$ cat src/rtl/fifo_read_packer.sv
// Read-side packer for the CDC FIFO: pops entries and packs PACK_COUNT of them, little-endian,
// into one wide word on a valid/ready output. A flush emits a partially filled word with its count.
module fifo_read_packer #(
  parameter int unsigned DATA_WIDTH = 8,
  parameter int unsigned PACK_COUNT = 4
) (
  input  logic                                 clock,
  input  logic                                 reset,
  input  logic [DATA_WIDTH-1:0]                fifo_read_data,
  input  logic                                 fifo_empty,
  output logic                                 fifo_read_increment,
  input  logic                                 flush,
  output logic [DATA_WIDTH*PACK_COUNT-1:0]     out_data,
  output logic [$clog2(PACK_COUNT+1)-1:0]      out_count,
  output logic                                 out_valid,
  input  logic                                 out_ready
);

  localparam int unsigned IdxW  = $clog2(PACK_COUNT);
  localparam int unsigned CntW  = $clog2(PACK_COUNT + 1);
  localparam int unsigned WordW = DATA_WIDTH * PACK_COUNT;
  localparam logic [IdxW-1:0] LastIdx = IdxW'(PACK_COUNT - 1);

  typedef enum logic [0:0] {StFill, StHold} state_e;

  state_e            state_q, state_d;
  logic [IdxW-1:0]   fill_idx_q, fill_idx_d;
  logic [WordW-1:0]  data_q, data_d;
  logic [CntW-1:0]   count_q, count_d;
  logic              valid_q, valid_d;

  // Pop is purely combinational so the FIFO head is consumed on the same edge it is captured.
  assign fifo_read_increment = !reset && (state_q == StFill) && !fifo_empty;

  always_comb begin
    state_d    = state_q;
    fill_idx_d = fill_idx_q;
    data_d     = data_q;
    count_d    = count_q;
    valid_d    = valid_q;
    unique case (state_q)
      StFill: begin
        if (fifo_read_increment) begin
          for (int k = 0; k < PACK_COUNT; k++) begin
            if (fill_idx_q == IdxW'(k)) data_d[k*DATA_WIDTH +: DATA_WIDTH] = fifo_read_data;
          end
          if (fill_idx_q == LastIdx) begin
            count_d    = CntW'(PACK_COUNT);
            fill_idx_d = '0;
            valid_d    = 1'b1;
            state_d    = StHold;
          end else if (flush) begin
            count_d    = CntW'(fill_idx_q) + CntW'(1);
            fill_idx_d = '0;
            valid_d    = 1'b1;
            state_d    = StHold;
          end else begin
            fill_idx_d = fill_idx_q + IdxW'(1);
          end
        end else if (flush && (fill_idx_q != '0)) begin
          // Flush with nothing collected is dropped: a zero-count word is never emitted.
          count_d    = CntW'(fill_idx_q);
          fill_idx_d = '0;
          valid_d    = 1'b1;
          state_d    = StHold;
        end
      end
      StHold: begin
        if (out_ready) begin
          // Clearing here keeps unwritten lanes of the next word at zero.
          data_d  = '0;
          count_d = '0;
          valid_d = 1'b0;
          state_d = StFill;
        end
      end
      default: state_d = StFill;
    endcase
  end

  always_ff @(posedge clock or posedge reset) begin
    if (reset) begin
      state_q    <= StFill;
      fill_idx_q <= '0;
      data_q     <= '0;
      count_q    <= '0;
      valid_q    <= 1'b0;
    end else begin
      state_q    <= state_d;
      fill_idx_q <= fill_idx_d;
      data_q     <= data_d;
      count_q    <= count_d;
      valid_q    <= valid_d;
    end
  end

  assign out_data  = data_q;
  assign out_count = count_q;
  assign out_valid = valid_q;

endmodule

$ cat config.mk
export PLATFORM = asap7
export DESIGN_NAME = fifo_read_packer
export DESIGN_NICKNAME = d
export VERILOG_FILES = /design/src/rtl/fifo_read_packer.sv
export SDC_FILE = /design/constraint.sdc
export NUM_CORES = 1
export LEC_CHECK = 0
export BUFFER_PORTS_ARGS = -buffer_cell BUFx2_ASAP7_75t_R
export CORE_MARGIN = 1.2
export CORE_UTILIZATION = 50
export CORNER = BC
export CTS_CLUSTER_DIAMETER = 25
export CTS_CLUSTER_SIZE = 14
export DETAILED_ROUTE_END_ITERATION = 10
export PLACE_DENSITY_LB_ADDON = 0.1
export SLEW_MARGIN = 30
export SYNTH_ARGS = -nofsm -noshare
export SYNTH_HDL_FRONTEND = slang
export SYNTH_SLANG_ARGS = --single-unit
$ cat constraint.sdc
# times in ps, capacitances in fF
create_clock -name clock -period 290 [get_ports clock]
set_clock_uncertainty 5 [all_clocks]
set_input_delay 58 -clock clock [delete_from_list [all_inputs] [get_ports clock]]
set_output_delay 58 -clock clock [all_outputs]
set_load 2 [all_outputs]
# Word level (Yosys, flattened, before mapping)

Cells that the tools add are included.

Register bits: 39
Word-level logic and storage cells: 65
Output and inout port bits: 37
Bits of input ports: 13

Reductions and logical operators: 14
Mux-type cells: 29
$add $sub $neg: 2
Eq/ne operators: 11
Bitwise operators: 1

Operator list:

| operator              | number |
|---|---|
| $mux W32              | 2 |
| $pmux W32 S2          | 1 |
| $mux W8               | 4 |
| $mux W3               | 5 |
| $reduce_and A3 Y1     | 5 |
| $mux W1               | 10 |
| $mux W2               | 4 |
| $ne A2 B1 Y1 const B  | 4 |
| $pmux W3 S2           | 1 |
| $eq A2 B2 Y1 const B  | 2 |
| $ne A2 B2 Y1 const B  | 2 |
| $ne A4 B3 Y1 const B  | 1 |
| $pmux W1 S2           | 2 |
| $reduce_bool A2 Y1    | 2 |
| $add A2 B1 Y3 const B | 1 |
| $logic_and A1 B1 Y1   | 3 |
| $ne A3 B2 Y1 const B  | 1 |
| $add A2 B1 Y2 const B | 1 |
| $eq A2 B1 Y1 const B  | 1 |
| $logic_not A1 Y1      | 2 |
| $logic_not A2 Y1      | 1 |
| $reduce_and A2 Y1     | 1 |
| $not A1 Y1            | 1 |

# Logic depth before layout (Yosys ltp)

Gate-level depths: netlist of the first run.

Depth after elaboration: 5
Depth in mapped cells: 7
Gate-level depth less buffers: 4

# Least setup slack after synthesis of the first run

No wires, ideal clock.

Path kind: input-to-reg
Start point: input reset
End point: register count_q[1], in the netlist out_count[1]
Path slack: 53.6 ps
Buffers on the path: 0
Stages: 4
Required time: 279.4 ps
Setup time: 5.6 ps
Arrival time: 225.9 ps
Cell sequence: INVx1 AO221x1 NAND3x1 AO22x1

Cells in the longest elaborated chain, start to end: 5
Elaborated cells on any way between the ends: 8
Those cells by class: 2 x eq/ne; 2 x mux; 4 x reduce/logical

RTL lines:

| item                                                              | line | RTL |
|---|---|---|
| from (decl)                                                       | 8    | `input logic reset,` |
| $logic_not A1 Y1 (no source line) (*)                             | -    |  |
| $logic_and A1 B1 Y1 (*) (2 in series)                             | 33   | `assign fifo_read_increment = !reset && (state_q == StFill) && !fifo_empty;` |
| $ne A4 B3 Y1 (no source line), or another cell as far along       | -    |  |
| $reduce_and A3 Y1 (no source line) or $pmux W3 S2 (tied branches) | -    |  |
| to (signal assigned)                                              | 92   | `count_q <= count_d;` |
| to (decl)                                                         | 29   | `logic [CntW-1:0] count_q, count_d;` |

Mark *: on every way between the ends. The rest lies on a longest branch, timed or not.
A chain may end at the register's enable or synchronous reset.

# Final worst setup path of the first run

Start point: register state_q
End point: output fifo_read_increment

Cells in the longest elaborated chain, start to end: 3

RTL lines:

| item                              | line | RTL |
|---|---|---|
| from (decl)                       | 26   | `state_e state_q, state_d;` |
| from (signal assigned)            | 83   | `state_q <= StFill;` |
| from (signal assigned)            | 89   | `state_q <= state_d;` |
| $not A1 Y1 (no source line)       | -    |  |
| $logic_and A1 B1 Y1 (2 in series) | 33   |  |
| to (decl)                         | 11   | `output logic fifo_read_increment,` |

No other way between the ends.

==> results of run 1 <==
## power groups by stage
stage / sequential (mW) / combinational (mW) / clock (mW)
2_1_floorplan: 0.290 / 0.289 / 0
5_1_grt: 0.298 / 0.384 / 0.0949
4_1_cts: 0.294 / 0.367 / 0.0898
3_3_place_gp: 0.299 / 0.363 / 0
3_5_place_dp: 0.299 / 0.366 / 0
6_report: 0.294 / 0.364 / 0.0894
## worst max-delay path, stage by stage, from the launching register on
cell and delay (ps):
DFFASRHQNx1 45, BUFx6f 20, AND2x2 26, BUFx2 15
## placed cells by master (no fill, tap or decap), types with 2 or more instances in the layout
master       instances
OA21x2               9
OAI21x1              8
NAND2x1              9
AO32x1               7
DFFASRHQNx1         39
AND2x2               3
INVx1               39
BUFx2               55
OR2x4                6
OR2x2                2
AO21x1              23
TIEHIx1             39
OA211x2             16
OR4x2                4
INVx2                2
NOR2x1               4
AND3x1               2
## per-layer routing
metal | global-route usage | part of all wire | up-vias
M1 | - | - | 791
M2 | 0.166 | 0.39 | 1146
M3 | 0.142 | 0.47 | 121
M4 | 0.0308 | 0.10 | 30
M5 | 0.0215 | 0.036 | 0
M6 | 0 | 0 | 0
M7 | 0 | 0 | -
## worst min-delay path by stage
stage / to / depth (start not counted)
3_3_place_gp: out_count[0] / 2
4_1_cts: fill_idx_q[1] / 2
3_5_place_dp: out_count[0] / 2
5_1_grt: fill_idx_q[1] / 2
6_report: fill_idx_q[1] / 2
2_1_floorplan: out_data[19] / 2
## metrics by stage
stage          instance area, µm²  hold slack (ps)  setup slack (ps)  total power, mW
6_report                     35.5             24.2              69.0            0.747
5_1_grt                      35.5             22.4              73.3            0.776
4_1_cts                      35.5             22.8              79.6            0.751
2_1_floorplan                30.6             42.5              53.6            0.578
3_5_place_dp                 35.1             42.6              83.0            0.665
3_3_place_gp                 35.1             42.6              85.4            0.662
## kinds of logic (layout without fill, tap and decap cells)
logic type      Yosys count  in the layout  synth area share
compound gates           66             66             0.240
xor+xnor                  2              2            0.0111
buf+inv                  50             98            0.0961
flops                    39             39             0.510
other cells               1             39           0.00151
simple gates             39             39             0.141
## state kept, by name, summed over array words and instances (netlist names)
name        flops
out_data       32
fill_idx_q      2
out_count       3
state_q         1
out_valid       1
## final cells by class
class	instances	area share
multi-input cells	107	0.320
flip-flops and latches	39	0.416
inverters	41	0.0513
repair buffers	51	0.107
tie cells	39	0.0480
well taps	54	0.0444
clock buffers	6	0.0123
==> impl_metrics.env, run 1 <==
export IMPL_viasPerCell=6.20
export IMPL_endpoint="fifo_read_increment"
export IMPL_ys_ff_latch=39
export IMPL_p_leak_nw=17.6
export IMPL_instances_no_fill=337
export IMPL_status="completed"
export IMPL_p_switching_mw=0.292
export IMPL_path_class="reg -> out"
export IMPL_rsz0062_at_grt="no"
export IMPL_yosys_area_top_type_share=0.510
export IMPL_synth_seq_area_share=0.510
export IMPL_drv_cap=0
export IMPL_end_kind="output pin"
export IMPL_r2r_start="state_q"
export IMPL_rrSetupSlack_ps=83
export IMPL_tns_ps=0
export IMPL_path_max_fanout=33
export IMPL_drive_gt1_frac=0.375
export IMPL_synth_cell_types=33
export IMPL_hold_viol_final=0
export IMPL_reg2reg_depth=5
export IMPL_core_area_um2=55.1
export IMPL_clk_path_buf_depth=2
export IMPL_num_rows=27
export IMPL_synth_top_area_cell="DFFASRHQNx1"
export IMPL_switching_share=0.390
export IMPL_finalCriticalPeriod_ps=221
export IMPL_drt_iter0_drc=58
export IMPL_clk_pin_slew_worst_paths_ps=24
export IMPL_multi_input_area_um2=11.4
export IMPL_final_max_slew_viol_count=0
export IMPL_combPwrFrac=0.487
export IMPL_worst_pin_slew_ps=93.3
export IMPL_cts_sinks=39
export IMPL_netlist_top_cells_count="DFFASRHQNx1, INVx1, AO21x1"
export IMPL_wl_per_cell_um=1.73
export IMPL_synthesis_area_um2=29.0
export IMPL_grt_pass1_vias=1903
export IMPL_die_width_um=10.0
export IMPL_place_gp_congestion=0.519
export IMPL_vias=2088
export IMPL_dp_cells=331
export IMPL_n_fill_cell=325
export IMPL_syn_avg_cell_area_um2=0.147
export IMPL_crit_arrival_ps=158
export IMPL_cts_buffers=5
export IMPL_seqCellArea_um2=14.8
export IMPL_drt_pass1_iter_count=4
export IMPL_clk_latency_ps=38
export IMPL_required_ps=227
export IMPL_track_usage=0.0738
export IMPL_portBuffers=49
export IMPL_finalNetCount=297
export IMPL_grt_pass1_wl_um=930
export IMPL_h_tree_depth=2
export IMPL_async_flop_share=1.00
export IMPL_grt_max_degree=40
export IMPL_final_util=0.644
export IMPL_dieArea_um2=100
export IMPL_cts_resized=0
export IMPL_drcViolationCount=0
export IMPL_cts_setup_buffers=0
export IMPL_wl_m4_um=60
export IMPL_setup_violations=0
export IMPL_p_seq_frac=0.393
export IMPL_die_h_um=10.0
export IMPL_intPower_mw=0.456
export IMPL_wl_um=584
export IMPL_powerDensity_nw_per_um2=21100
export IMPL_yosysWarnings=1
export IMPL_maxSlewHeadroom=0.709
export IMPL_grt_overflow=0
export IMPL_ioPinCount=50
export IMPL_diodes=0
export IMPL_ir_drop_uv=3630
export IMPL_cts_root_buffer="BUFx2"
export IMPL_dr_wl_m3_um=274
export IMPL_period_share=0.762
export IMPL_min_path_type="in -> reg"
export IMPL_yosys_top_cells_area="DFFASRHQNx1, AO21x1, OA211x2, INVx1, OAI21x1"
export IMPL_area_delta_synth_final_pct=22.5
export IMPL_cts_tree="done"
export IMPL_r2r_end="out_data[23]"
export IMPL_netlist_instances=197
export IMPL_worstHoldStart="flush"
export IMPL_wl_m2_um=228
export IMPL_ant_nets=0
export IMPL_dp_hpwl_um=426
export IMPL_cp_start_kind="flip-flop"
export IMPL_hold_buffers=0
export IMPL_crit_start="state_q"
export IMPL_clock_fmax_ghz=4.52
export IMPL_start_util=0.526
export IMPL_ys_flop_type="DFFASRHQNx1"
export IMPL_pwr_share_clk=0.120
Power figures use the tool's default switching activity.
==> inputs of run 2 (changes only) <==
--- a/config.mk
+++ b/config.mk
@@ -5,6 +5,7 @@
 export SDC_FILE = /design/constraint.sdc
 export NUM_CORES = 1
 export LEC_CHECK = 0
+export ABC_AREA = 1
 export BUFFER_PORTS_ARGS = -buffer_cell BUFx2_ASAP7_75t_R
 export CORE_MARGIN = 1.2
 export CORE_UTILIZATION = 50
==> constraint.sdc (replaced) <==
# times in ps, capacitances in fF
create_clock -name clock -period 190 [get_ports clock]
set_clock_uncertainty 5 [all_clocks]
set_input_delay 38 -clock clock [delete_from_list [all_inputs] [get_ports clock]]
set_output_delay 38 -clock clock [all_outputs]
set_load 2 [all_outputs]
==> impl_metrics.env, run 2 <==
export IMPL_h_tree_depth=2
export IMPL_finalNetCount=318
export IMPL_track_usage=0.0671
export IMPL_cts_root_buffer="BUFx2"
export IMPL_grt_max_degree=29
export IMPL_hold_buffers=0
export IMPL_yosysMostFrequentCell="INVx1"
export IMPL_synth_seq_area_share=0.488
export IMPL_ioPinCount=50
export IMPL_drv_cap=0
export IMPL_finalInstanceArea_um2=37.5
export IMPL_final_common_cell="BUFx2"
export IMPL_largest_reg_flops=32
export IMPL_place_ws_ps=18.6
export IMPL_cts_tree="done"
export IMPL_final_cell_mix="BUFx2, INVx1, OAI21x1, DFFASRHQNx1, TIEHIx1"
export IMPL_drive_gt1_frac=0.272
export IMPL_cts_sinks=39
export IMPL_rsz0062_at_grt="no"
export IMPL_drt_iter0_drc=23
export IMPL_netlist_top_cells_count="INVx1, OAI21x1, DFFASRHQNx1"
export IMPL_p_leak_nw=16.7
export IMPL_finalCriticalPeriod_ps=175
export IMPL_fin_hold_ws_ps=14.2
export IMPL_cts_setup_buffers=3
export IMPL_cts_resized=0
export IMPL_maxSlewHeadroom=0.785
export IMPL_yosys_top_cells_area="DFFASRHQNx1, OAI21x1, NAND2x1, INVx1, NOR2x1"
export IMPL_area_delta_synth_final_pct=23.8
export IMPL_wl_um=539
export IMPL_viasPerCell=5.45
export IMPL_num_rows=28
export IMPL_clk_pin_slew_worst_paths_ps=25
export IMPL_powerDensity_nw_per_um2=42300
export IMPL_period_share=0.919
export IMPL_grt_pass1_vias=1833
export IMPL_setup_violations=0
export IMPL_status="completed"
export IMPL_final_util=0.643
export IMPL_min_path_type="in -> async"
export IMPL_grt_overflow=0
export IMPL_ys_flop_type="DFFASRHQNx1"
export IMPL_ys_ff_latch=39
export IMPL_clk_path_buf_depth=2
export IMPL_hold_viol_final=0
export IMPL_path_max_fanout=3
export IMPL_die_width_um=10.2
export IMPL_syn_avg_cell_area_um2=0.143
export IMPL_worst_pin_slew_ps=68.9
export IMPL_synthesis_area_um2=30.3
export IMPL_crit_start="state_q"
export IMPL_required_ps=147
export IMPL_async_flop_share=1.00
export IMPL_clock_fmax_ghz=5.73
export IMPL_dr_wl_m3_um=261
export IMPL_drcViolationCount=0
export IMPL_totalPowerFinal_mw=1.59
export IMPL_yosys_area_top_type_share=0.488
export IMPL_wl_m4_um=59
export IMPL_wl_m2_um=198
export IMPL_wl_per_cell_um=1.49
export IMPL_cts_buffers=5
export IMPL_ir_drop_uv=7600
export IMPL_ant_nets=0
export IMPL_core_area_um2=58.4
export IMPL_rrSetupSlack_ps=15
export IMPL_dp_cells=351
export IMPL_synth_top_area_cell="DFFASRHQNx1"
export IMPL_synth_cell_types=21
export IMPL_die_h_um=10.2
export IMPL_end_kind="output pin"
export IMPL_path_class="reg -> out"
export IMPL_place_area_um2=36.5
export IMPL_start_util=0.519
export IMPL_netlist_instances=212
export IMPL_place_gp_congestion=0.531
export IMPL_diodes=0
export IMPL_reg2reg_depth=6
export IMPL_cp_start_kind="flip-flop"
export IMPL_tns_ps=0
export IMPL_final_max_slew_viol_count=0
export IMPL_dieArea_um2=104
export IMPL_fin_ws_ps=15.4
export IMPL_grt_pass1_wl_um=874
export IMPL_r2r_start="fill_idx_q[1]"
export IMPL_portBuffers=49
export IMPL_vias=1969
export IMPL_dp_hpwl_um=437
export IMPL_yosysWarnings=1
export IMPL_crit_arrival_ps=132
export IMPL_clk_latency_ps=37
export IMPL_instances_no_fill=361
export IMPL_drt_pass1_iter_count=3
## run 2: worst paths after layout
check,endpoint
worst max-delay path,fifo_read_increment
max in group asynchronous,state_q
worst min register to register,out_data[29]
min in group clock,fill_idx_q[0]
worst max register to register,out_data[3]
worst min-delay path,out_data[31]
## run 2: kinds of logic (layout without fill, tap and decap cells)
kind of cell,count (synthesis),in the layout,synth area share
DFF,39,39,0.488
AOI/OAI and AO/OA,52,52,0.193
buffers and inverters,58,113,0.122
and+or+nand+nor,62,62,0.196
other,1,39,0.00144
## run 2: layout make-up
| cell class | instances | area [µm²] |
|---|---|---|
| Fill cell | 350 | 20.9 |
| Sequential cell | 39 | 14.8 |
| Inverter | 46 | 2.07 |
| Multi-Input combinational cell | 114 | 11.8 |
| Tie cell | 39 | 1.71 |
| Clock buffer | 7 | 0.773 |
| Timing Repair Buffer | 60 | 4.77 |
| Tap cell | 56 | 1.63 |
## run 2: worst max-delay path, cell delays in order (launching register included)
cell,delay [ps]
DFFASRHQNx1,54
INVx4,12
NOR3x2,10
BUFx2,17
## run 2: power breakdown
part / total [mW] / internal [mW] / switching, mW
combinational: 0.783 / 0.323 / 0.461
sequential: 0.614 / 0.487 / 0.127
clock: 0.191 / 0.0946 / 0.0959
## run 2: layer usage
layer	track usage	part of all wire	up-vias
M6	0	0	0
M2	0.145	0.37	1068
M7	0	0	-
M5	0.0196	0.037	0
M3	0.133	0.48	101
M1	-	-	776
M4	0.0313	0.11	24
==> inputs of run 3 (changes only) <==
--- a/config.mk
+++ b/config.mk
@@ -6,13 +6,13 @@
 export NUM_CORES = 1
 export LEC_CHECK = 0
 export ABC_AREA = 1
-export BUFFER_PORTS_ARGS = -buffer_cell BUFx2_ASAP7_75t_R
 export CORE_MARGIN = 1.2
 export CORE_UTILIZATION = 50
 export CORNER = BC
 export CTS_CLUSTER_DIAMETER = 25
 export CTS_CLUSTER_SIZE = 14
 export DETAILED_ROUTE_END_ITERATION = 10
+export DONT_BUFFER_PORTS = 1
 export PLACE_DENSITY_LB_ADDON = 0.1
 export SLEW_MARGIN = 30
 export SYNTH_ARGS = -nofsm -noshare
==> impl_metrics.env, run 3 (synthesis results as in run 2) <==
export IMPL_clk_pin_slew_worst_paths_ps=26
export IMPL_place_gp_congestion=0.534
export IMPL_rrSetupSlack_ps=12
export IMPL_grt_pass1_vias=1710
export IMPL_track_usage=0.0665
export IMPL_worst_pin_slew_ps=63.1
export IMPL_ant_nets=0
export IMPL_min_path_cells=3
export IMPL_fin_ws_ps=6.65
export IMPL_hold_viol_final=0
export IMPL_drcViolationCount=0
export IMPL_drive_gt1_frac=0.153
export IMPL_pwr_share_clk=0.127
export IMPL_cts_buffers=5
export IMPL_reg2reg_depth=6
export IMPL_instances_no_fill=318
export IMPL_clock_fmax_ghz=5.45
export IMPL_crit_arrival_ps=140
export IMPL_cp_start_kind="flip-flop"
export IMPL_dp_hpwl_um=419
export IMPL_finalCriticalPeriod_ps=183
export IMPL_drt_iter0_drc=32
export IMPL_switching_share=0.454
export IMPL_start_util=0.519
export IMPL_wl_per_cell_um=1.65
export IMPL_path_max_fanout=6
export IMPL_critPathTopFamily="flip-flops"
export IMPL_cts_sinks=39
export IMPL_viasPerCell=5.68
export IMPL_final_util=0.587
export IMPL_p_switching_mw=0.654
export IMPL_path_cells="INVx4, NOR3x2, BUFx4f"
export IMPL_final_cell_mix="INVx1, OAI21x1, DFFASRHQNx1, TIEHIx1, NAND2x1"
export IMPL_p_seq_frac=0.428
export IMPL_largest_reg_flops=32
export IMPL_place_ws_ps=12.1
export IMPL_end_kind="output pin"
export IMPL_drv_cap=0
export IMPL_cts_tree="done"
export IMPL_h_tree_depth=2
export IMPL_ir_drop_uv=6540
export IMPL_clk_path_buf_depth=2
export IMPL_required_ps=147
export IMPL_maxSlewHeadroom=0.803
export IMPL_final_common_cell="INVx1"
export IMPL_crit_buf_inv=2
export IMPL_num_rows=28
export IMPL_min_to="state_q"
export IMPL_grt_overflow=0
export IMPL_die_width_um=10.2
export IMPL_critPathSlowestCell="DFFASRHQNx1"
export IMPL_portBuffers=0
export IMPL_die_h_um=10.2
export IMPL_grt_pass1_wl_um=839
export IMPL_ioPinCount=50
export IMPL_period_share=0.965
export IMPL_p_leak_nw=14.7
export IMPL_area_delta_synth_final_pct=13.1
export IMPL_final_max_slew_viol_count=0
export IMPL_dieArea_um2=104
export IMPL_core_area_um2=58.4
export IMPL_worstHoldStart="out_ready"
export IMPL_vias=1806
export IMPL_r2r_start="fill_idx_q[1]"
export IMPL_powerDensity_nw_per_um2=42000
export IMPL_clk_latency_ps=39
export IMPL_r2r_end="out_data[3]"
export IMPL_finalNetCount=274
export IMPL_status="completed"
export IMPL_cts_root_buffer="BUFx2"
export IMPL_combPwrFrac=0.445
export IMPL_wl_um=525
export IMPL_cpPeakStageDelay_ps=54
export IMPL_path_class="reg -> out"
export IMPL_drt_pass1_iter_count=2
export IMPL_diodes=0
export IMPL_dp_cells=303
export IMPL_intPower_mw=0.787
export IMPL_setup_violations=0
export IMPL_min_path_type="in -> reg"
export IMPL_grt_max_degree=19
## run 3: changes by cell type in the layout (fill, tap and decap cells not counted)
| cell | previous run | this run |
|---|---|---|
| BUFx2 | 54 | 10 |
| BUFx3 | 7 | 9 |
| BUFx8 | 1 | 0 |
| BUFx6f | 4 | 3 |
| BUFx4f | 0 | 1 |
## run 3: worst reg2reg max path, stage delays in order (launching register included)
cell and delay [ps]:
DFFASRHQNx1 69, NAND2x2 21, INVx1 12, AO21x1 19, BUFx6f 19, NAND2x1 20
OAI21x1 9
## run 3: metrics by stage
stage / hold WS [ps] / instance area (µm²) / power, mW / setup TNS [ps]
2_1_floorplan: 31.8 / 32.0 / 1.23 / 0
3_3_place_gp: 30.4 / 32.9 / 1.26 / 0
3_5_place_dp: 30.4 / 32.9 / 1.26 / 0
4_1_cts: 1.49 / 34.0 / 1.45 / 0
5_1_grt: 1.09 / 34.3 / 1.50 / -0.0910
6_report: 2.33 / 34.3 / 1.44 / 0
## run 3: final cells by class
type                       instances  area (µm²)
clock buffer                       8       0.744
fill                             346        24.1
inverter                          46        2.07
multi-input combinational        114        11.8
sequential                        39        14.8
tap                               56        1.63
tie                               39        1.71
timing repair buffer              16        1.56
## run 3: worst max path at each step
stage	cells past startpoint	from	slack (ps)	end
6_report	3	state_q	7	fifo_read_increment
5_1_grt	3	state_q	-0.09	fifo_read_increment
4_1_cts	3	state_q	0.2	fifo_read_increment
3_3_place_gp	6	state_q	14	out_data[31]
2_1_floorplan	7	state_q	17	out_data[16]
3_5_place_dp	6	state_q	12	out_data[31]
## run 3: per-layer routing
metal | GRT usage | wire (µm)
M4 | 0.0381 | 72
M7 | 0 | 0
M6 | 0 | 0
M2 | 0.140 | 187
M5 | 0.0216 | 18
M3 | 0.128 | 247
## run 3: power by group through the flow
stage	Clock (mW)	Combinational, mW	Sequential [mW]
after CTS	0.185	0.646	0.617
after floorplan	0	0.635	0.593
final	0.183	0.641	0.616
after global placement	0	0.628	0.630
after global routing	0.196	0.680	0.627
after detailed placement	0	0.632	0.633
## run 3: what timing repair did
action	in CTS	in global routing
pin swaps	0	1
hold buffers	3	0
endpoints found under the setup margin	1	1
setup buffers	1	3
gates resized for setup	1	0
hold endpoints to repair	7	0
